Note: the PDK is modified. The flow below ran on IHP SG13G2 with a modified .lib file, in which the cells' delays, pin capacitances and power were randomly rescaled. The results are therefore not those of the original IHP SG13G2. The other PDK files (.lef, .gds, wire RC) are unchanged.

### config.mk
export PLATFORM = ihp-sg13g2
export DESIGN_NAME = byte_unstriping_4l
export DESIGN_NICKNAME = d
export VERILOG_FILES = /design/src/rtl/byte_unstriping_4l.sv
export SDC_FILE = /design/constraint.sdc
export NUM_CORES = 1
export LEC_CHECK = 0
export ABC_CLOCK_PERIOD_IN_PS = 1500
export BUFFER_PORTS_ARGS = -buffer_cell sg13g2_buf_2
export CAP_MARGIN = 40
export CORE_MARGIN = 35
export CORE_UTILIZATION = 50
export CTS_CLUSTER_DIAMETER = 80
export CTS_CLUSTER_SIZE = 4
export DETAILED_ROUTE_END_ITERATION = 16
export LIB_FILES = /design/modified/sg13g2_stdcell_typ_1p20V_25C.lib
export PLACE_DENSITY_LB_ADDON = 0.2
export SLEW_MARGIN = 20
export SYNTH_ARGS = -nofsm -noshare
export SYNTH_HDL_FRONTEND = slang
export SYNTH_SLANG_ARGS = --single-unit
### constraint.sdc
create_clock -name clkf -period 1.5 [get_ports clkf]
set_input_delay 0.225 -clock clkf [delete_from_list [all_inputs] [get_ports clkf]]
set_output_delay 0.225 -clock clkf [all_outputs]
set_load 0.01 [all_outputs]
### src/rtl/byte_unstriping_4l.sv
// byte_unstriping_4l: serialises a 4-lane word (lane 0 first) into one byte stream under ready/valid
module byte_unstriping_4l #(
    parameter int DATA_W = 8
) (
    input  logic              clkf,
    input  logic              reset,
    input  logic              in_valid0,
    input  logic              in_valid1,
    input  logic              in_valid2,
    input  logic              in_valid3,
    input  logic [DATA_W-1:0] in_data0,
    input  logic [DATA_W-1:0] in_data1,
    input  logic [DATA_W-1:0] in_data2,
    input  logic [DATA_W-1:0] in_data3,
    output logic              in_ready,
    output logic              out_valid,
    output logic [DATA_W-1:0] out_data,
    input  logic              out_ready,
    output logic              lane_err
);
    typedef enum logic {IDLE, DRAIN} state_t;
    state_t state, state_next;
    logic [DATA_W-1:0] buffer [4];
    logic [1:0] idx;
    logic [2:0] cnt, pat_cnt;
    logic [3:0] v;
    logic legal, last, capture, illegal, advance;
    assign v = {in_valid3, in_valid2, in_valid1, in_valid0};
    // only contiguous-from-lane-0 patterns are legal; count is the number of valid lanes
    always_comb begin
        pat_cnt = v == 4'b0001 ? 3'd1 :
                  v == 4'b0011 ? 3'd2 :
                  v == 4'b0111 ? 3'd3 :
                  v == 4'b1111 ? 3'd4 : 3'd0;
        legal = pat_cnt != 3'd0;
    end
    // accepting the last byte frees the buffer in the same cycle, so in_ready follows out_ready
    always_comb begin
        last = state == DRAIN && {1'b0, idx} == cnt - 3'd1;
        in_ready = reset && (state == IDLE || (last && out_ready));
        capture = in_ready && legal;
        illegal = in_ready && v != 4'b0000 && !legal;
        advance = state == DRAIN && out_ready && !last;
        state_next = capture ? DRAIN : (last && out_ready) ? IDLE : state;
    end
    // state register
    always_ff @(posedge clkf) begin
        if (!reset) state <= IDLE;
        else state <= state_next;
    end
    // holding buffer, read index and registered output byte
    always_ff @(posedge clkf) begin
        if (!reset) begin
            buffer <= '{default: '0};
            idx <= 2'd0;
            cnt <= 3'd0;
            out_valid <= 1'b0;
            out_data <= '0;
            lane_err <= 1'b0;
        end else begin
            lane_err <= illegal;
            out_valid <= state_next == DRAIN;
            if (capture) begin
                buffer[0] <= in_data0;
                buffer[1] <= in_data1;
                buffer[2] <= in_data2;
                buffer[3] <= in_data3;
                cnt <= pat_cnt;
                idx <= 2'd0;
                out_data <= in_data0;
            end else if (advance) begin
                idx <= idx + 2'd1;
                out_data <= buffer[idx + 2'd1];
            end
        end
    end
endmodule

### ihp-sg13g2_excerpts/config.mk
# Some lines of ihp-sg13g2/config.mk
# A value set with ?= is a default, which the design's own settings replace.
export DONT_USE_CELLS += \
sg13g2_lgcp_1 \
sg13g2_sighold \
sg13g2_slgcp_1 \
sg13g2_dfrbp_2
export MIN_ROUTING_LAYER    ?= Metal2
export MAX_ROUTING_LAYER    ?= Metal5
### ihp-sg13g2_excerpts/tech.lef
# Some lines of ihp-sg13g2/lef/sg13g2_tech.lef
LAYER Metal1
  TYPE ROUTING ;
  DIRECTION HORIZONTAL ;
  PITCH 0.42 ;
  WIDTH 0.16 ;
END Metal1
LAYER Metal2
  TYPE ROUTING ;
  DIRECTION VERTICAL ;
  PITCH 0.48 ;
  WIDTH 0.20 ;
END Metal2
LAYER Metal3
  TYPE ROUTING ;
  DIRECTION HORIZONTAL ;
  PITCH 0.42 ;
  WIDTH 0.20 ;
END Metal3
LAYER Metal4
  TYPE ROUTING ;
  DIRECTION VERTICAL ;
  PITCH 0.48 ;
  WIDTH 0.20 ;
END Metal4
LAYER Metal5
  TYPE ROUTING ;
  DIRECTION HORIZONTAL ;
  PITCH 0.42 ;
  WIDTH 0.20 ;
END Metal5
# Some lines of ihp-sg13g2/lef/sg13g2_stdcell.lef
SITE CoreSite
  CLASS CORE ;
  SIZE 0.48 BY 3.78 ;
END CoreSite
### ihp-sg13g2_excerpts/setRC.tcl
# Some lines of ihp-sg13g2/setRC.tcl
# Resistance in kohm and capacitance in pF, per um of wire. Final timing uses extracted values instead.
set_layer_rc -layer Metal2 -resistance 2.53519E-03 -capacitance 1.69121E-04
set_layer_rc -layer Metal3 -resistance 1.54329E-03 -capacitance 1.82832E-04
set_layer_rc -layer Metal4 -resistance 6.31424E-04 -capacitance 1.66454E-04
set_layer_rc -layer Metal5 -resistance 6.84051E-04 -capacitance 8.57431E-05
set_wire_rc -signal -resistance 2.07259E-03 -capacitance 1.73072E-04
set_wire_rc -clock -resistance 2.48603E-03 -capacitance 1.44812E-04
### ihp-sg13g2_excerpts/modified/cells.lib
/* modified .lib: these are not the original PDK's values */
/* Excerpt of the modified library that the flow read. It holds, for a selection of cell families,
   the type with the most total area after synthesis of run 1. It also covers part of the worst
   setup path after layout of run 1. Some of that path's arcs have their delay table, with only the
   index points near the path's slews and loads. Of an arc's conditions, only those that set its
   delay on the path are kept. Further tables are examples, with their first few index points only.
   Other cells, attributes and tables are omitted. */
/* /design/modified/sg13g2_stdcell_typ_1p20V_25C.lib (modified) */
library (sg13g2_stdcell_typ_1p20V_25C) {
  delay_model : table_lookup;
  capacitive_load_unit (1,pf);
  leakage_power_unit : "1pW";
  time_unit : "1ns";
  voltage_unit : "1V";
  input_threshold_pct_fall : 50;
  input_threshold_pct_rise : 50;
  nom_voltage : 1.2;
  output_threshold_pct_fall : 50;
  output_threshold_pct_rise : 50;
  slew_lower_threshold_pct_fall : 20;
  slew_lower_threshold_pct_rise : 20;
  slew_upper_threshold_pct_fall : 80;
  slew_upper_threshold_pct_rise : 80;
  power_lut_template (POWER_7x7ds1) {
    variable_1 : input_transition_time;
    variable_2 : total_output_net_capacitance;
  }
  lu_table_template (TIMING_DELAY_7x7ds1) {
    variable_1 : input_net_transition;
    variable_2 : total_output_net_capacitance;
  }
  power_lut_template (passive_POWER_7x1ds1) {
    variable_1 : input_transition_time;
  }
  cell (sg13g2_a22oi_1) {
    area : 10.8486;
    cell_leakage_power : 274.953;
    pin (Y) {
      direction : "output";
      function : "!((A1*A2)+(B1*B2))";
      max_capacitance : 0.3;
      timing () {
        related_pin : "A1";
        timing_sense : negative_unate;
        timing_type : combinational;
        when : "(A2 * B1)";
        cell_fall (TIMING_DELAY_7x7ds1) {
          index_1 ("0.0186, 0.0966");
          index_2 ("0.001, 0.0234");
          values ( \
            "0.0547212, 0.171794", \
            "0.093586, 0.223502" \
          );
        }
      }
    }
    pin (A1) {
      direction : "input";
      capacitance : 0.00325879;
    }
    pin (A2) {
      direction : "input";
      capacitance : 0.00325047;
    }
    pin (B1) {
      direction : "input";
      capacitance : 0.00318976;
    }
    pin (B2) {
      direction : "input";
      capacitance : 0.00316616;
    }
  }
  cell (sg13g2_and2_1) {
    area : 9.072;
    cell_leakage_power : 295.862;
    pin (X) {
      direction : "output";
      function : "(A*B)";
      max_capacitance : 0.3;
      timing () {
        related_pin : "A";
        timing_sense : positive_unate;
        timing_type : combinational;
        cell_rise (TIMING_DELAY_7x7ds1) {
          index_1 ("0.0186, 0.0966");
          index_2 ("0.001, 0.0234");
          values ( \
            "0.0855238, 0.174256", \
            "0.127048, 0.217036" \
          );
        }
      }
    }
    pin (A) {
      direction : "input";
      capacitance : 0.00269511;
    }
    pin (B) {
      direction : "input";
      capacitance : 0.00268829;
    }
  }
  cell (sg13g2_buf_1) {
    area : 7.2576;
    cell_leakage_power : 204.086;
    pin (X) {
      direction : "output";
      function : "A";
      max_capacitance : 0.3;
    }
    pin (A) {
      direction : "input";
      capacitance : 0.00190125;
    }
  }
  cell (sg13g2_buf_8) {
    area : 23.5872;
    pin (X) {
      direction : "output";
      function : "A";
      max_capacitance : 2.4;
      timing () {
        related_pin : "A";
        timing_sense : positive_unate;
        timing_type : combinational;
        cell_rise (TIMING_DELAY_7x7ds1) {
          index_1 ("0.0186, 0.0966");
          index_2 ("0.001, 0.1872, 0.312");
          values ( \
            "0.0676032, 0.15574, 0.208819", \
            "0.113351, 0.202911, 0.25581" \
          );
        }
      }
    }
    pin (A) {
      direction : "input";
      capacitance : 0.00719526;
    }
  }
  cell (sg13g2_dfrbpq_1) {
    area : 48.9888;
    cell_leakage_power : 1163.98;
    pin (Q) {
      direction : "output";
      function : "IQ";
      max_capacitance : 0.3;
    }
    pin (CLK) {
      direction : "input";
      capacitance : 0.00246502;
      internal_power () {
        rise_power (passive_POWER_7x1ds1) {
          index_1 ("0.0186, 0.0966");
          values ( \
            "0.0122619, 0.0118332" \
          );
        }
      }
    }
    pin (D) {
      direction : "input";
      capacitance : 0.00126346;
    }
    pin (RESET_B) {
      direction : "input";
      capacitance : 0.00452713;
    }
    ff (IQ,IQN) {
      clear : "RESET_B'";
      clocked_on : "CLK";
      next_state : "D";
    }
  }
  cell (sg13g2_dfrbpq_2) {
    area : 50.8032;
    pin (Q) {
      direction : "output";
      function : "IQ";
      max_capacitance : 0.6;
      timing () {
        related_pin : "CLK";
        timing_sense : non_unate;
        timing_type : rising_edge;
        cell_rise (TIMING_DELAY_7x7ds1) {
          index_1 ("0.0186, 0.0966, 0.174");
          index_2 ("0.001, 0.0468, 0.078");
          values ( \
            "0.231121, 0.330158, 0.39027", \
            "0.282939, 0.381963, 0.442029", \
            "0.318387, 0.417389, 0.477399" \
          );
        }
      }
    }
    pin (CLK) {
      direction : "input";
      capacitance : 0.00247336;
    }
    pin (D) {
      direction : "input";
      capacitance : 0.00126672;
    }
    pin (RESET_B) {
      direction : "input";
      capacitance : 0.00456634;
    }
    ff (IQ,IQN) {
      clear : "RESET_B'";
      clocked_on : "CLK";
      next_state : "D";
    }
  }
  cell (sg13g2_inv_1) {
    area : 5.4432;
    cell_leakage_power : 134.827;
    pin (Y) {
      direction : "output";
      function : "!(A)";
      max_capacitance : 0.3;
    }
    pin (A) {
      direction : "input";
      capacitance : 0.00249468;
    }
  }
  cell (sg13g2_inv_2) {
    area : 7.2576;
    pin (Y) {
      direction : "output";
      function : "!(A)";
      max_capacitance : 0.6;
      timing () {
        related_pin : "A";
        timing_sense : negative_unate;
        timing_type : combinational;
        cell_rise (TIMING_DELAY_7x7ds1) {
          index_1 ("0.0186, 0.0966");
          index_2 ("0.001, 0.0468, 0.078");
          values ( \
            "0.0191335, 0.0902032, 0.136477", \
            "0.0360199, 0.135586, 0.183716" \
          );
        }
      }
    }
    pin (A) {
      direction : "input";
      capacitance : 0.00493715;
    }
  }
  cell (sg13g2_mux4_1) {
    area : 38.1024;
    cell_leakage_power : 785.808;
    pin (X) {
      direction : "output";
      function : "(A0*(!S0*!S1))+(A1*(S0*!S1))+(A2*(!S0*S1))+(A3*(S0*S1))";
      max_capacitance : 0.3;
      timing () {
        related_pin : "A0";
        timing_sense : positive_unate;
        timing_type : combinational;
        cell_rise (TIMING_DELAY_7x7ds1) {
          index_1 ("0.0186, 0.0966");
          index_2 ("0.001, 0.0234");
          values ( \
            "0.131993, 0.208488", \
            "0.163628, 0.240252" \
          );
        }
      }
    }
    pin (A0) {
      direction : "input";
      capacitance : 0.00203115;
    }
    pin (A1) {
      direction : "input";
      capacitance : 0.00201461;
    }
    pin (A2) {
      direction : "input";
      capacitance : 0.00203017;
    }
    pin (A3) {
      direction : "input";
      capacitance : 0.00207525;
    }
    pin (S0) {
      direction : "input";
      capacitance : 0.00602161;
    }
    pin (S1) {
      direction : "input";
      capacitance : 0.00366318;
    }
  }
  cell (sg13g2_nand3_1) {
    area : 9.072;
    cell_leakage_power : 120.315;
    pin (Y) {
      direction : "output";
      function : "!(A*B*C)";
      max_capacitance : 0.3;
      timing () {
        related_pin : "A";
        timing_sense : negative_unate;
        timing_type : combinational;
        cell_rise (TIMING_DELAY_7x7ds1) {
          index_1 ("0.0186, 0.0966, 0.174");
          index_2 ("0.001, 0.0234");
          values ( \
            "0.0297176, 0.103689", \
            "0.0571813, 0.153547", \
            "0.0708093, 0.193167" \
          );
        }
      }
      internal_power () {
        related_pin : "C";
        rise_power (POWER_7x7ds1) {
          index_1 ("0.0186, 0.0966");
          index_2 ("0.001, 0.0234");
          values ( \
            "0.00325972, 0.00327624", \
            "0.00296545, 0.00312836" \
          );
        }
      }
    }
    pin (A) {
      direction : "input";
      capacitance : 0.00218863;
    }
    pin (B) {
      direction : "input";
      capacitance : 0.00228721;
    }
    pin (C) {
      direction : "input";
      capacitance : 0.00226417;
    }
  }
  cell (sg13g2_nor2b_1) {
    area : 9.072;
    cell_leakage_power : 169.335;
    pin (Y) {
      direction : "output";
      function : "!(A+!B_N)";
      max_capacitance : 0.3;
    }
    pin (A) {
      direction : "input";
      capacitance : 0.00228031;
    }
    pin (B_N) {
      direction : "input";
      capacitance : 0.00176743;
    }
  }
  cell (sg13g2_nor2b_2) {
    area : 12.7008;
    pin (Y) {
      direction : "output";
      function : "!(A+!B_N)";
      max_capacitance : 0.6;
      timing () {
        related_pin : "B_N";
        timing_sense : positive_unate;
        timing_type : combinational;
        cell_rise (TIMING_DELAY_7x7ds1) {
          index_1 ("0.0186, 0.0966");
          index_2 ("0.001, 0.0468");
          values ( \
            "0.0769862, 0.209702", \
            "0.114252, 0.247084" \
          );
        }
      }
    }
    pin (A) {
      direction : "input";
      capacitance : 0.00442389;
    }
    pin (B_N) {
      direction : "input";
      capacitance : 0.00209077;
    }
  }
  cell (sg13g2_o21ai_1) {
    area : 9.072;
    cell_leakage_power : 239.35;
    pin (Y) {
      direction : "output";
      function : "!((A1+A2)*B1)";
      max_capacitance : 0.3;
      timing () {
        related_pin : "A2";
        timing_sense : negative_unate;
        timing_type : combinational;
        cell_fall (TIMING_DELAY_7x7ds1) {
          index_1 ("0.0966, 0.174, 0.3294");
          index_2 ("0.001, 0.0234");
          values ( \
            "0.0907201, 0.244674", \
            "0.109143, 0.286595", \
            "0.130938, 0.354103" \
          );
        }
      }
      internal_power () {
        related_pin : "B1";
        rise_power (POWER_7x7ds1) {
          index_1 ("0.0186, 0.0966, 0.174");
          index_2 ("0.001, 0.0234, 0.039");
          values ( \
            "0.00257195, 0.00335189, 0.00334031", \
            "0.00233903, 0.00299344, 0.00305262", \
            "0.00256422, 0.00277375, 0.00298083" \
          );
        }
      }
    }
    pin (A1) {
      direction : "input";
      capacitance : 0.00286582;
    }
    pin (A2) {
      direction : "input";
      capacitance : 0.00283951;
    }
    pin (B1) {
      direction : "input";
      capacitance : 0.00272819;
    }
  }
  cell (sg13g2_tiehi) {
    area : 7.2576;
    cell_leakage_power : 98.7124;
    pin (L_HI) {
      direction : "output";
      function : "1";
    }
  }
  cell (sg13g2_xnor2_1) {
    area : 14.5152;
    cell_leakage_power : 222.034;
    pin (Y) {
      direction : "output";
      function : "!(A^B)";
      max_capacitance : 0.3;
      timing () {
        related_pin : "A";
        timing_sense : non_unate;
        timing_type : combinational;
        cell_rise (TIMING_DELAY_7x7ds1) {
          index_1 ("0.0186, 0.0966");
          index_2 ("0.001, 0.0234, 0.039");
          values ( \
            "0.069627, 0.238611, 0.353724", \
            "0.10488, 0.279786, 0.395365" \
          );
        }
      }
    }
    pin (A) {
      direction : "input";
      capacitance : 0.00483474;
    }
    pin (B) {
      direction : "input";
      capacitance : 0.00437595;
    }
  }
}
# results with the modified .lib
== After elaboration in Yosys (flattened, before gate mapping) ==
Cells that the tools add are included.
Operators by class
  reduce and logical (&&, ||, !) cells: 16
  add/subtract/negate cells: 2
  eq/ne operators: 5
  magnitude comparators: 1
  mux-type cells: 11
  bitwise operators: 3
Operators with widths (count)
  2-to-1 mux 8 bit: 4
  binary-select mux 8 bit (select 2 bit): 1
  2-to-1 mux 3 bit: 4
  logical AND 1 bit: 8
  equality test 4 x 1 -> 1 bit (second input constant): 1
  equality test 4 x 2 -> 1 bit (second input constant): 1
  equality test 4 x 3 -> 1 bit (second input constant): 1
  equality test 4 bit (second input constant): 1
  nonzero test 2 bit: 2
  nonzero test 4 bit: 1
  equality test 2 x 3 -> 1 bit: 1
  >= comparator 3 bit (second input constant): 1
  NOT 2 -> 3 bit: 1
  nonzero test 3 bit: 1
  subtractor 3 x 1 -> 3 bit (second input constant): 1
  adder 2 x 1 -> 2 bit (second input constant): 1
  zero test 1 bit: 2
  2-to-1 mux 1 bit: 2
  NOT 1 bit: 2
  OR reduction 2 bit: 1
  logical OR 1 bit: 1
Storage, ports and cells
  logic and storage cells: 47
  output and inout bits: 11
  input port bits: 39
  bits in registers: 47

== Depth between registers and ports, before layout ==
Gate-level depths: netlist of run 1.
  depth in word-level cells: 8
  mapped depth: 8

== Worst setup path before layout of run 1 ==
Ideal clock, no wire load.
  kind: flip-flop to flip-flop
  from: reg idx[0]
  to: reg buffer[0] in the netlist's numbering
  setup slack: 0.071 ns
  cell stages (with the launch flop): 9
  data required time: 1.316 ns
  arrival time: 1.245 ns
  path buffers: 2
  library setup time: 0.184 ns
  cells stage by stage: dfrbpq_1 nor2b_2 a22oi_1 o21ai_1 o21ai_1 nand2b_1 buf_4 buf_8 o21ai_1
Between the ends
  cells in the longest elaborated chain, start to end: 6
RTL lines
  start: declaration: line 24  | logic [1:0] idx;
  start signal: assignment: line 72  | idx <= idx + 2'd1;
  equality test 2 x 3 -> 1 bit: line 39  | last = state == DRAIN && {1'b0, idx} == cnt - 3'd1;
  logical AND 1 bit: line 39
  logical AND 1 bit: line 40  | in_ready = reset && (state == IDLE || (last && out_ready));
  logical OR 1 bit: line 40
  logical AND 1 bit: line 40
  logical AND 1 bit: line 41  | capture = in_ready && legal;
  end: declaration: line 23  | logic [DATA_W-1:0] buffer [4];
No other way between the ends.
A chain may end at the register's enable or synchronous reset.

== Worst setup path after layout of run 1 ==
  from: reg idx[0]
  to: out in_ready
Between the ends
  cells in the longest elaborated chain, start to end: 5
RTL lines
  equality test 2 x 3 -> 1 bit: line 39
  logical AND 1 bit: line 39
  logical AND 1 bit: line 40
  logical OR 1 bit: line 40
  logical AND 1 bit: line 40
  end: declaration: line 15  | output logic in_ready,
No other way between the ends.

== The excerpt's cells in the synthesized netlist of run 1 ==
Cells by type
  dfrbpq_1: count 47, area of all instances 2302.5 um2
  o21ai_1: count 44, area of all instances 399.2 um2
  nand3_1: count 42, area of all instances 381.0 um2
  mux4_1: count 8, area of all instances 304.8 um2
  inv_1: count 37, area of all instances 201.4 um2
  nor2b_1: count 13, area of all instances 117.9 um2
  buf_1: count 11, area of all instances 79.8 um2
  buf_8: count 3, area of all instances 70.8 um2
  and2_1: count 5, area of all instances 45.4 um2
  xnor2_1: count 2, area of all instances 29.0 um2
  a22oi_1: count 2, area of all instances 21.7 um2
  nor2b_2: count 1, area of all instances 12.7 um2
  tiehi: count 1, area of all instances 7.3 um2
  other types (13): count 46, area of all instances 420.9 um2
  all cells: count 262, area of all instances 4394.4 um2

== Cell delays on the worst setup path of the routed design of run 1 ==
Extracted parasitics: loads include the wires, and delays are computed at the effective capacitance, not at the whole load.
Launch
  kind: flip-flop to output port
  launch clock arrival: 0.2773 ns
Arcs
  dfrbpq_2: arc CLK->Q, edges rise->rise, input wire delay 0.0000 ns, input slew 0.0565 ns, output load 0.0133 pF, cell delay 0.2828 ns, arrival at the output 0.5601 ns
  nor2b_2: arc B_N->Y, edges rise->rise, input wire delay 0.0001 ns, input slew 0.0559 ns, output load 0.0078 pF, cell delay 0.1145 ns, arrival at the output 0.6748 ns
  a22oi_1: arc A1->Y, edges rise->fall, input wire delay 0.0001 ns, input slew 0.0573 ns, output load 0.0045 pF, cell delay 0.0935 ns, arrival at the output 0.7684 ns
  o21ai_1: arc A1->Y, edges fall->rise, input wire delay 0.0000 ns, input slew 0.0813 ns, output load 0.0138 pF, cell delay 0.2627 ns, arrival at the output 1.0312 ns
  o21ai_1: arc A2->Y, edges rise->fall, input wire delay 0.0002 ns, input slew 0.2423 ns, output load 0.0079 pF, cell delay 0.1795 ns, arrival at the output 1.2109 ns
  buf_2: arc A->X, edges fall->fall, input wire delay 0.0001 ns, input slew 0.1165 ns, output load 0.0096 pF, cell delay 0.1396 ns, arrival at the output 1.3506 ns
  inv_2: arc A->Y, edges fall->rise, input wire delay 0.0001 ns, input slew 0.0370 ns, output load 0.0083 pF, cell delay 0.0355 ns, arrival at the output 1.3862 ns
  buf_8: arc A->X, edges rise->rise, input wire delay 0.0001 ns, input slew 0.0287 ns, output load 0.0154 pF, cell delay 0.0803 ns, arrival at the output 1.4666 ns
At the end point
  arrival time: 1.4669 ns
  data required time: 1.2750 ns
  setup slack: -0.1919 ns

# results with the modified .lib
==> impl_metrics.toml, run 1 <==
[yosys]
synth-simple-area-share_pct = 19.0
synth_xor_area_share_pct = 0.991
muxShareOfSynthArea_pct = 8.18
syn_inst = 262
syn_avg_cell_area_um2 = 16.8
synth_compound_area_share_pct = 9.99
synth_comb_area_leader = "simple AND/OR/NAND/NOR gates"
synth_flop_cell = "dfrbpq_1"
yosys_warnings = 1
synth_seq_area_share_pct = 52.4
ys_ff_latch = 47
yosys.cell_types.count = 26
synth_area_um2 = 4390

[sta]
drv_slew = 0
period_needed_ps = 1690
rsz0062_at_grt = "yes"
drv_fanout = 0
setup_slack_ps = -192
post-route-period-util_pct = 113
timing_hold_violations_final = 0
setup_viol = 46
slew_headroom_pct = 85.0
clock_skew_ps = 6.50
timing.hold.ws_ps = 166
worstMarginPinSlew_ps = 375
max_clock_freq_ghz = 0.591
setup_tns_ps = -5690

[grt]
antenna_found_initial = 0
grt_pass1_wl_mm = 13.5
grt.overflow.total = 0
first_global_vias = 2223
grt_max_degree = 9
grt_usage_pct = 4.54

[critical_path]
crit_chain = "nor2b_2 -> a22oi_1 -> o21ai_1 -> o21ai_1 -> buf_2 -> inv_2 -> buf_8"
critPathMaxStageDelay_ps = 280
cp-end-kind = "output port"
crit_family = "compound AO/OA/AOI/OAI gates"
critPathKind = "reg -> out"
cp.arrival_ps = 1470
cp_max_fo = 4
cpMostUsedCell = "o21ai_1"
critical_path_buf_inv_count = 3
r2r_start = "idx[0]$_SDFFE_PP0P_"
worst-path-stages = 7
r2r_slack_ps = -190
start_kind = "flip-flop"
rr_worst_depth = 8
crit_slowest_cell = "dfrbpq_2"
reg2reg_to = "buffer[25]$_SDFFE_PN0P_"
cp.required_ps = 1270

[power_and_ir_drop]
p_leak_nw = 359
total_power_mw = 3.01
peakVddDrop_mv = 4.36
powerDensity_nw_per_um2 = 514

[layout]
area_delta_synth_final_pct = 33.2
fin_cells = 403
postLayoutCellArea_um2 = 5850
nets = 443
layout-drive-gt1-share_pct = 22.3
antenna_cells = 0

[die]
taps = 0
rows = 24
ios = 50
die_h_um = 164
initial_utilization_pct = 51.8
die_x_um = 164
dieArea_um2 = 26800
core_um2 = 8490

[min_path]
min_from = "in_data2[6]"
whs_endpoint = "buffer[14]$_SDFFE_PN0P_"
hp-class = "in -> reg"
min_path_cells = 3

[clock_network]
numCtsBuffers = 9
htreeDepth = 3
clock_path_buffers = 2
clkTransAtPathRegs_ps = 60
clock_sinks = 47
insertion_delay_ps = 280
cts_root_buf = "buf_4"
cts_tree = "built"

[route]
drc_errors = 0
wl_per_cell_um = 22.5
wl_mm = 9.06
antenna_left = 0
firstDrtPassIters = 4
vias = 2089
drt_iter0_drc = 130
vias_per_cell = 5.18

[place]
dp_hpwl_mm = 7.27
place_congestion = 0.494
port_buffers = 49
dpl_cell_area_um2 = 5340
placedCellCount = 387

[status]
violations = "setup timing"
status = "finished with violations"

[job]
maxCapViolations = 0
synthesized netlist by cell type, types with 2 or more instances:
cell type / count / area, µm²
a21oi_1: 2 / 18.1
a22oi_1: 2 / 21.7
and2_1: 5 / 45.4
buf_1: 11 / 79.8
buf_2: 3 / 27.2
buf_4: 2 / 29.0
buf_8: 3 / 70.8
dfrbpq_1: 47 / 2300
inv_1: 37 / 201
mux2_1: 3 / 54.4
mux4_1: 8 / 305
nand2_1: 22 / 160
nand3_1: 42 / 381
nor2_1: 7 / 50.8
nor2b_1: 13 / 118
o21ai_1: 44 / 399
xnor2_1: 2 / 29.0
layer usage:
layer	track usage (%)	wire length [µm]
Metal3	7.53	4050
Metal4	0	170
Metal5	0	0
Metal2	11.0	4840
report_power, final:
part / total [mW] / switching, mW / internal, mW
combinational: 0.397 / 0.130 / 0.267
clock: 0.616 / 0.244 / 0.372
sequential: 1.99 / 0.0198 / 1.97
worst min-delay path, delay by kind of cell:
family | cells | cell delay, ps
compound gates | 1 | 70
buf+inv | 2 | 100
cell families (layout without fill, tap and decap cells):
| kind of cell | Yosys count | after routing |
|---|---|---|
| compound gates | 48 | 48 |
| xor+xnor | 3 | 3 |
| buf+inv | 56 | 151 |
| flops | 47 | 47 |
| mux | 11 | 11 |
| other cells | 1 | 47 |
| simple gates | 96 | 96 |
how the worst max path moves through the flow:
stage,end,from,slack (ps)
after global placement,buffer[0]$_SDFFE_PN0P_,idx[0]$_SDFFE_PP0P_,-70
after detailed placement,buffer[13]$_SDFFE_PN0P_,idx[0]$_SDFFE_PP0P_,-170
after CTS,in_ready,idx[0]$_SDFFE_PP0P_,-190
final,in_ready,idx[0]$_SDFFE_PP0P_,-190
after global routing,buffer[25]$_SDFFE_PN0P_,idx[0]$_SDFFE_PP0P_,-320
after floorplan,buffer[0]$_SDFFE_PN0P_,idx[0]$_SDFFE_PP0P_,70
per-stage QoR:
stage	utilization [%]	setup WS, ps
finish	68.9	-192
global route	68.9	-316
CTS	68.0	-193
detailed placement	62.9	-167
global placement	62.9	-73.5
floorplan	-	70.8
area by class of cell:
| cell class | count | area (µm²) |
|---|---|---|
| multi-input cells | 158 | 1700 |
| clock buffers | 9 | 131 |
| fillers | 407 | 2640 |
| tie cells | 47 | 341 |
| repair buffers | 104 | 1170 |
| flip-flops and latches | 47 | 2310 |
| clock inverters | 1 | 5.44 |
| inverters | 37 | 203 |
cell usage in the layout, fill, tap and decap left out:
| cell | netlist | layout |
|---|---|---|
| tiehi | 1 | 47 |
| a22oi_1 | 2 | 2 |
| inv_1 | 37 | 37 |
| o21ai_1 | 44 | 44 |
| nand3b_1 | 1 | 1 |
| nor3_1 | 1 | 1 |
| and2_1 | 5 | 5 |
| xnor2_1 | 2 | 2 |
| nor2_1 | 7 | 5 |
| mux2_1 | 3 | 3 |
| inv_2 | 0 | 1 |
| nand3_1 | 42 | 42 |
| nand2_1 | 22 | 21 |
| dfrbpq_1 | 47 | 45 |
| a21oi_2 | 0 | 1 |
| a21oi_1 | 2 | 1 |
| buf_1 | 11 | 32 |
| xor2_1 | 1 | 1 |
| buf_16 | 0 | 2 |
| dfrbpq_2 | 0 | 2 |
| mux4_1 | 8 | 8 |
| nand2b_2 | 0 | 1 |
| and4_1 | 1 | 1 |
| nand2_2 | 0 | 1 |
| buf_2 | 3 | 55 |
| nor2_2 | 0 | 2 |
| buf_8 | 3 | 14 |
| buf_4 | 2 | 10 |
| nand4_1 | 1 | 1 |
| nor2b_1 | 13 | 13 |
| nor4_1 | 1 | 1 |
| nor2b_2 | 1 | 1 |
repair_timing:
item / CTS / global route
gates resized for setup: 28 / 12
pin swaps: 12 / 13
hold buffers: 0 / 0
setup endpoints to repair: 46 / 47
setup buffers: 3 / 5
flip-flops by register name (all words and copies together) (netlist names):
name / cells
lane_err: 1
idx: 2
buffer: 32
out_data: 8
cnt: 3
out_valid: 1
(Power assumes the default switching activity.)
==> inputs of run 2 (changes only) <==
--- a/config.mk
+++ b/config.mk
@@ -15,6 +15,7 @@
 export DETAILED_ROUTE_END_ITERATION = 16
 export LIB_FILES = /design/modified/sg13g2_stdcell_typ_1p20V_25C.lib
 export PLACE_DENSITY_LB_ADDON = 0.2
+export RECOVER_POWER = 50
 export SLEW_MARGIN = 20
 export SYNTH_ARGS = -nofsm -noshare
 export SYNTH_HDL_FRONTEND = slang
# results with the modified .lib
==> impl_metrics.toml, run 2 (synthesized netlist as in run 1, its figures left out) <==
[layout]
final_common_cell = "buf_2"
nFillCells = 408
nets = 443
postLayoutCellArea_um2 = 5840
final_cell_mix = "buf_2 (49), tiehi (47), dfrbpq_1 (45), o21ai_1 (44), nand3_1 (42)"
utilization_pct = 68.8
area_delta_synth_final_pct = 32.9
reg.largest.list = "buffer x32, out_data x8, cnt x3"
top_register = "buffer"
fin_cells = 403
largest_reg_flops = 32
layout-drive-gt1-share_pct = 20.8
antenna_cells = 0

[status]
violations = "setup timing"
status = "finished with violations"

[critical_path]
cpMostUsedCell = "o21ai_1"
critPathMaxStageDelay_ps = 280
start_kind = "flip-flop"
cp-end-kind = "output port"
cp_max_fo = 4
crit_chain = "nor2b_2 -> a22oi_1 -> o21ai_1 -> o21ai_1 -> buf_2 -> inv_2 -> buf_8"
cp.required_ps = 1270
crit_slowest_cell = "dfrbpq_2"
critPathKind = "reg -> out"
cp.arrival_ps = 1470

[sta]
rsz0062_at_grt = "yes"
timing_hold_violations_final = 0
period_needed_ps = 1690
worstMarginPinSlew_ps = 382
clock_skew_ps = 6.74
setup_slack_ps = -195
drv_fanout = 0
post-route-period-util_pct = 113
max_clock_freq_ghz = 0.590
slew_headroom_pct = 84.8
timing.hold.ws_ps = 166
drv_slew = 0
setup_viol = 46

[clock_network]
clkTransAtPathRegs_ps = 60
cts_tree = "built"
insertion_delay_ps = 280
clock_path_buffers = 2
numCtsBuffers = 9
htreeDepth = 3
clock_sinks = 47
postCtsHoldBufs = 0
cts_root_buf = "buf_4"

[die]
die_h_um = 164
ios = 50
taps = 0
rows = 24
core_um2 = 8490
dieArea_um2 = 26800
die_x_um = 164
initial_utilization_pct = 51.8

[route]
drt_iter0_drc = 127
antenna_left = 0
wl_per_cell_um = 22.5
wl_mm = 9.05
drc_errors = 0
vias = 2093
vias_per_cell = 5.19
firstDrtPassIters = 4

[min_path]
hp-class = "in -> reg"

[place]
placedCellCount = 387
place_congestion = 0.494
dpl_cell_area_um2 = 5340
dp_hpwl_mm = 7.27
port_buffers = 49

[power_and_ir_drop]
total_power_mw = 3.00
powerDensity_nw_per_um2 = 514
p_leak_nw = 359
peakVddDrop_mv = 4.37

[grt]
grt.overflow.total = 0
grt_max_degree = 9
first_global_vias = 2223
grt_pass1_wl_mm = 13.5
grt_usage_pct = 4.54
antenna_found_initial = 0

[job]
maxCapViolations = 0
## run 2: changes by cell type in the layout (fill, tap and decap cells not counted)
cell   delta
buf_2     -6
buf_1     +6
## run 2: per-layer routing
metal   vias to the layer above  wire, µm  track usage (%)
Metal1                     1155         -                -
Metal2                      902      4810             11.0
Metal3                       36      4050             7.53
Metal4                        0       183                0
Metal5                        -         0                0
## run 2: what timing repair did
item,4_1_cts,5_1_grt
setup buffers,3,5
endpoints found under the hold margin,0,0
pin swaps,12,13
gates resized for setup,28,12
setup endpoints to repair,46,47
## run 2: worst paths after layout
| check | startpoint | endpoint | slack (ps) | depth (start not counted) |
|---|---|---|---|---|
| hold / removal | in_data2[6] | buffer[14]$_SDFFE_PN0P_ | 170 | 3 |
| setup reg to reg | idx[0]$_SDFFE_PP0P_ | buffer[25]$_SDFFE_PN0P_ | -190 | 8 |
| setup / recovery | idx[0]$_SDFFE_PP0P_ | in_ready | -190 | 7 |
| hold reg to reg | buffer[3]$_SDFFE_PN0P_ | buffer[3]$_SDFFE_PN0P_ | 400 | 2 |
## run 2: power breakdown
group	internal (mW)	switching, mW
clock network	0.372	0.243
registers	1.97	0.0195
logic	0.263	0.130
## run 2: layout make-up
type | count | area, µm² | share of cell area [%]
clock buffers | 9 | 131 | 2.24
flip-flops and latches | 47 | 2310 | 39.5
tie cells | 47 | 341 | 5.84
multi-input cells | 158 | 1700 | 29.1
inverters | 37 | 203 | 3.48
repair buffers | 104 | 1160 | 19.8
clock inverters | 1 | 5.44 | 0.0932
## run 2: worst max-delay path, delay by kind of cell, from the launching register on
kind	cells	cell delay (ps)
buf+inv	3	260
flops	1	280
simple gates	1	120
compound gates	3	530
## run 2: per-stage QoR
stage	setup WS (ps)	TNS (ps)
global placement	-73.5	-1720
CTS	-193	-4740
global route	-316	-10590
finish	-195	-5830
floorplan	70.8	0
detailed placement	-167	-5260
==> inputs of run 3 (changes only) <==
--- a/config.mk
+++ b/config.mk
@@ -16,6 +16,7 @@
 export LIB_FILES = /design/modified/sg13g2_stdcell_typ_1p20V_25C.lib
 export PLACE_DENSITY_LB_ADDON = 0.2
 export RECOVER_POWER = 50
+export SETUP_SLACK_MARGIN = 0.4
 export SLEW_MARGIN = 20
 export SYNTH_ARGS = -nofsm -noshare
 export SYNTH_HDL_FRONTEND = slang
==> constraint.sdc (replaced) <==
create_clock -name clkf -period 1.5 [get_ports clkf]
set_input_delay 0.15 -clock clkf [delete_from_list [all_inputs] [get_ports clkf]]
set_output_delay 0.15 -clock clkf [all_outputs]
set_load 0.01 [all_outputs]
# results with the modified .lib
==> impl_metrics.toml, run 3 (synthesized netlist as in run 1, its figures left out) <==
[die]
core_um2 = 8490
ios = 50
dieArea_um2 = 26800
rows = 24
initial_utilization_pct = 51.8
taps = 0
die_x_um = 164
die_h_um = 164

[critical_path]
r2r_slack_ps = -140
cp-end-kind = "flip-flop"
critical_path_buf_inv_count = 7
start_kind = "flip-flop"
critPathMaxStageDelay_ps = 270
crit_family = "buffers and inverters"
cp.arrival_ps = 1760
cp_max_fo = 3
crit_chain = "nor2b_2 -> a22oi_1 -> o21ai_1 -> buf_1 -> buf_1 -> buf_1 -> buf_1 -> buf_1 -> buf_2 -> nor2_2 -> o21ai_1 -> inv_1"
critPathKind = "reg -> reg"
cp.required_ps = 1620
cpMostUsedCell = "buf_1"
crit_slowest_cell = "dfrbpq_2"

[sta]
timing_hold_violations_final = 0
worstMarginPinSlew_ps = 347
setup_slack_ps = -141
clock_skew_ps = 10.8
drv_fanout = 0
post-route-period-util_pct = 109
period_needed_ps = 1640
rsz0062_at_grt = "yes"
drv_slew = 0
max_clock_freq_ghz = 0.609
slew_headroom_pct = 86.1
setup_viol = 45

[route]
drt_iter0_drc = 135
wl_mm = 9.20
vias_per_cell = 5.06
antenna_left = 0
drc_errors = 0
wl_per_cell_um = 22.8
firstDrtPassIters = 4
vias = 2038

[power_and_ir_drop]
peakVddDrop_mv = 5.57
total_power_mw = 3.04
powerDensity_nw_per_um2 = 511
p_leak_nw = 353

[layout]
reg.largest.list = "buffer x32, out_data x8, cnt x3"
top_register = "buffer"
antenna_cells = 0
largest_reg_flops = 32
final_cell_mix = "buf_2 (51), tiehi (47), o21ai_1 (44), dfrbpq_1 (43), nand3_1 (42)"
nFillCells = 403
layout-drive-gt1-share_pct = 23.1
utilization_pct = 70.1
final_common_cell = "buf_2"
area_delta_synth_final_pct = 35.4
fin_cells = 403
nets = 443

[clock_network]
insertion_delay_ps = 280
htreeDepth = 3
cts_tree = "built"
postCtsHoldBufs = 0
clock_path_buffers = 2
clkTransAtPathRegs_ps = 60
clock_sinks = 47
numCtsBuffers = 9
cts_root_buf = "buf_4"

[grt]
grt_usage_pct = 4.56
antenna_found_initial = 0
grt_pass1_wl_mm = 13.3
grt.overflow.total = 0
first_global_vias = 2143
grt_max_degree = 9

[job]
maxCapViolations = 0

[place]
port_buffers = 49
place_congestion = 0.495
dp_hpwl_mm = 7.10
placedCellCount = 378

[min_path]
hp-class = "in -> reg"

[status]
violations = "setup timing"
status = "finished with violations"
## run 3: changes by cell type in the layout (fill, tap and decap cells not counted), moves of 2 or more
cell / previous run / this run
buf_1: 38 / 35
nor2b_1: 13 / 11
nor2b_2: 1 / 3
buf_16: 2 / 5
dfrbpq_2: 2 / 4
buf_2: 49 / 51
dfrbpq_1: 45 / 43
## run 3: worst paths after layout
kind	from	cells past startpoint	endpoint
max	idx[0]$_SDFFE_PP0P_	12	out_valid$_SDFFE_PN0P_
min	in_data2[5]	3	buffer[13]$_SDFFE_PN0P_
max reg2reg	idx[0]$_SDFFE_PP0P_	12	out_valid$_SDFFE_PN0P_
min reg2reg	buffer[0]$_SDFFE_PN0P_	2	buffer[0]$_SDFFE_PN0P_
## run 3: through the flow
stage          TNS, ps  setup slack (ps)  cell area (µm²)  hold slack (ps)
2_1_floorplan        0              88.5             4760              292
3_3_place_gp     -4140              -159             5270              378
3_5_place_dp     -4890              -220             5270              380
4_1_cts          -2080              -103             5770             73.1
5_1_grt          -9530              -274             5950             55.4
6_report         -3430              -141             5950             85.7
## run 3: worst min-delay path: stages
cell and delay [ps]:
buf_2 70, inv_1 30, o21ai_1 70
## run 3: timing repair
action | CTS | global route
endpoints found under the setup margin | 48 | 48
setup buffers | 11 | 4
pin swaps | 20 | 19
gates resized for setup | 34 | 24
## run 3: area by class of cell
| cell class | count | area (µm²) | area share, % |
|---|---|---|---|
| inverter | 37 | 203 | 3.41 |
| sequential | 47 | 2310 | 38.8 |
| clock buffer | 9 | 131 | 2.20 |
| multi-input combinational | 158 | 1710 | 28.8 |
| clock inverter | 1 | 5.44 | 0.0915 |
| timing repair buffer | 104 | 1250 | 21.0 |
| tie | 47 | 341 | 5.73 |
## run 3: routing by layer
metal / vias up / wire length, µm / global-route usage [%]
Metal2: 851 / 4890 / 11.2
Metal5: - / 0 / 0
Metal4: 0 / 252 / 0
Metal1: 1155 / - / -
Metal3: 32 / 4050 / 7.44
## run 3: power by group
| part | total [mW] | switching, mW | internal [mW] |
|---|---|---|---|
| sequential | 1.99 | 0.0196 | 1.97 |
| combinational | 0.436 | 0.135 | 0.301 |
| clock | 0.612 | 0.241 | 0.371 |
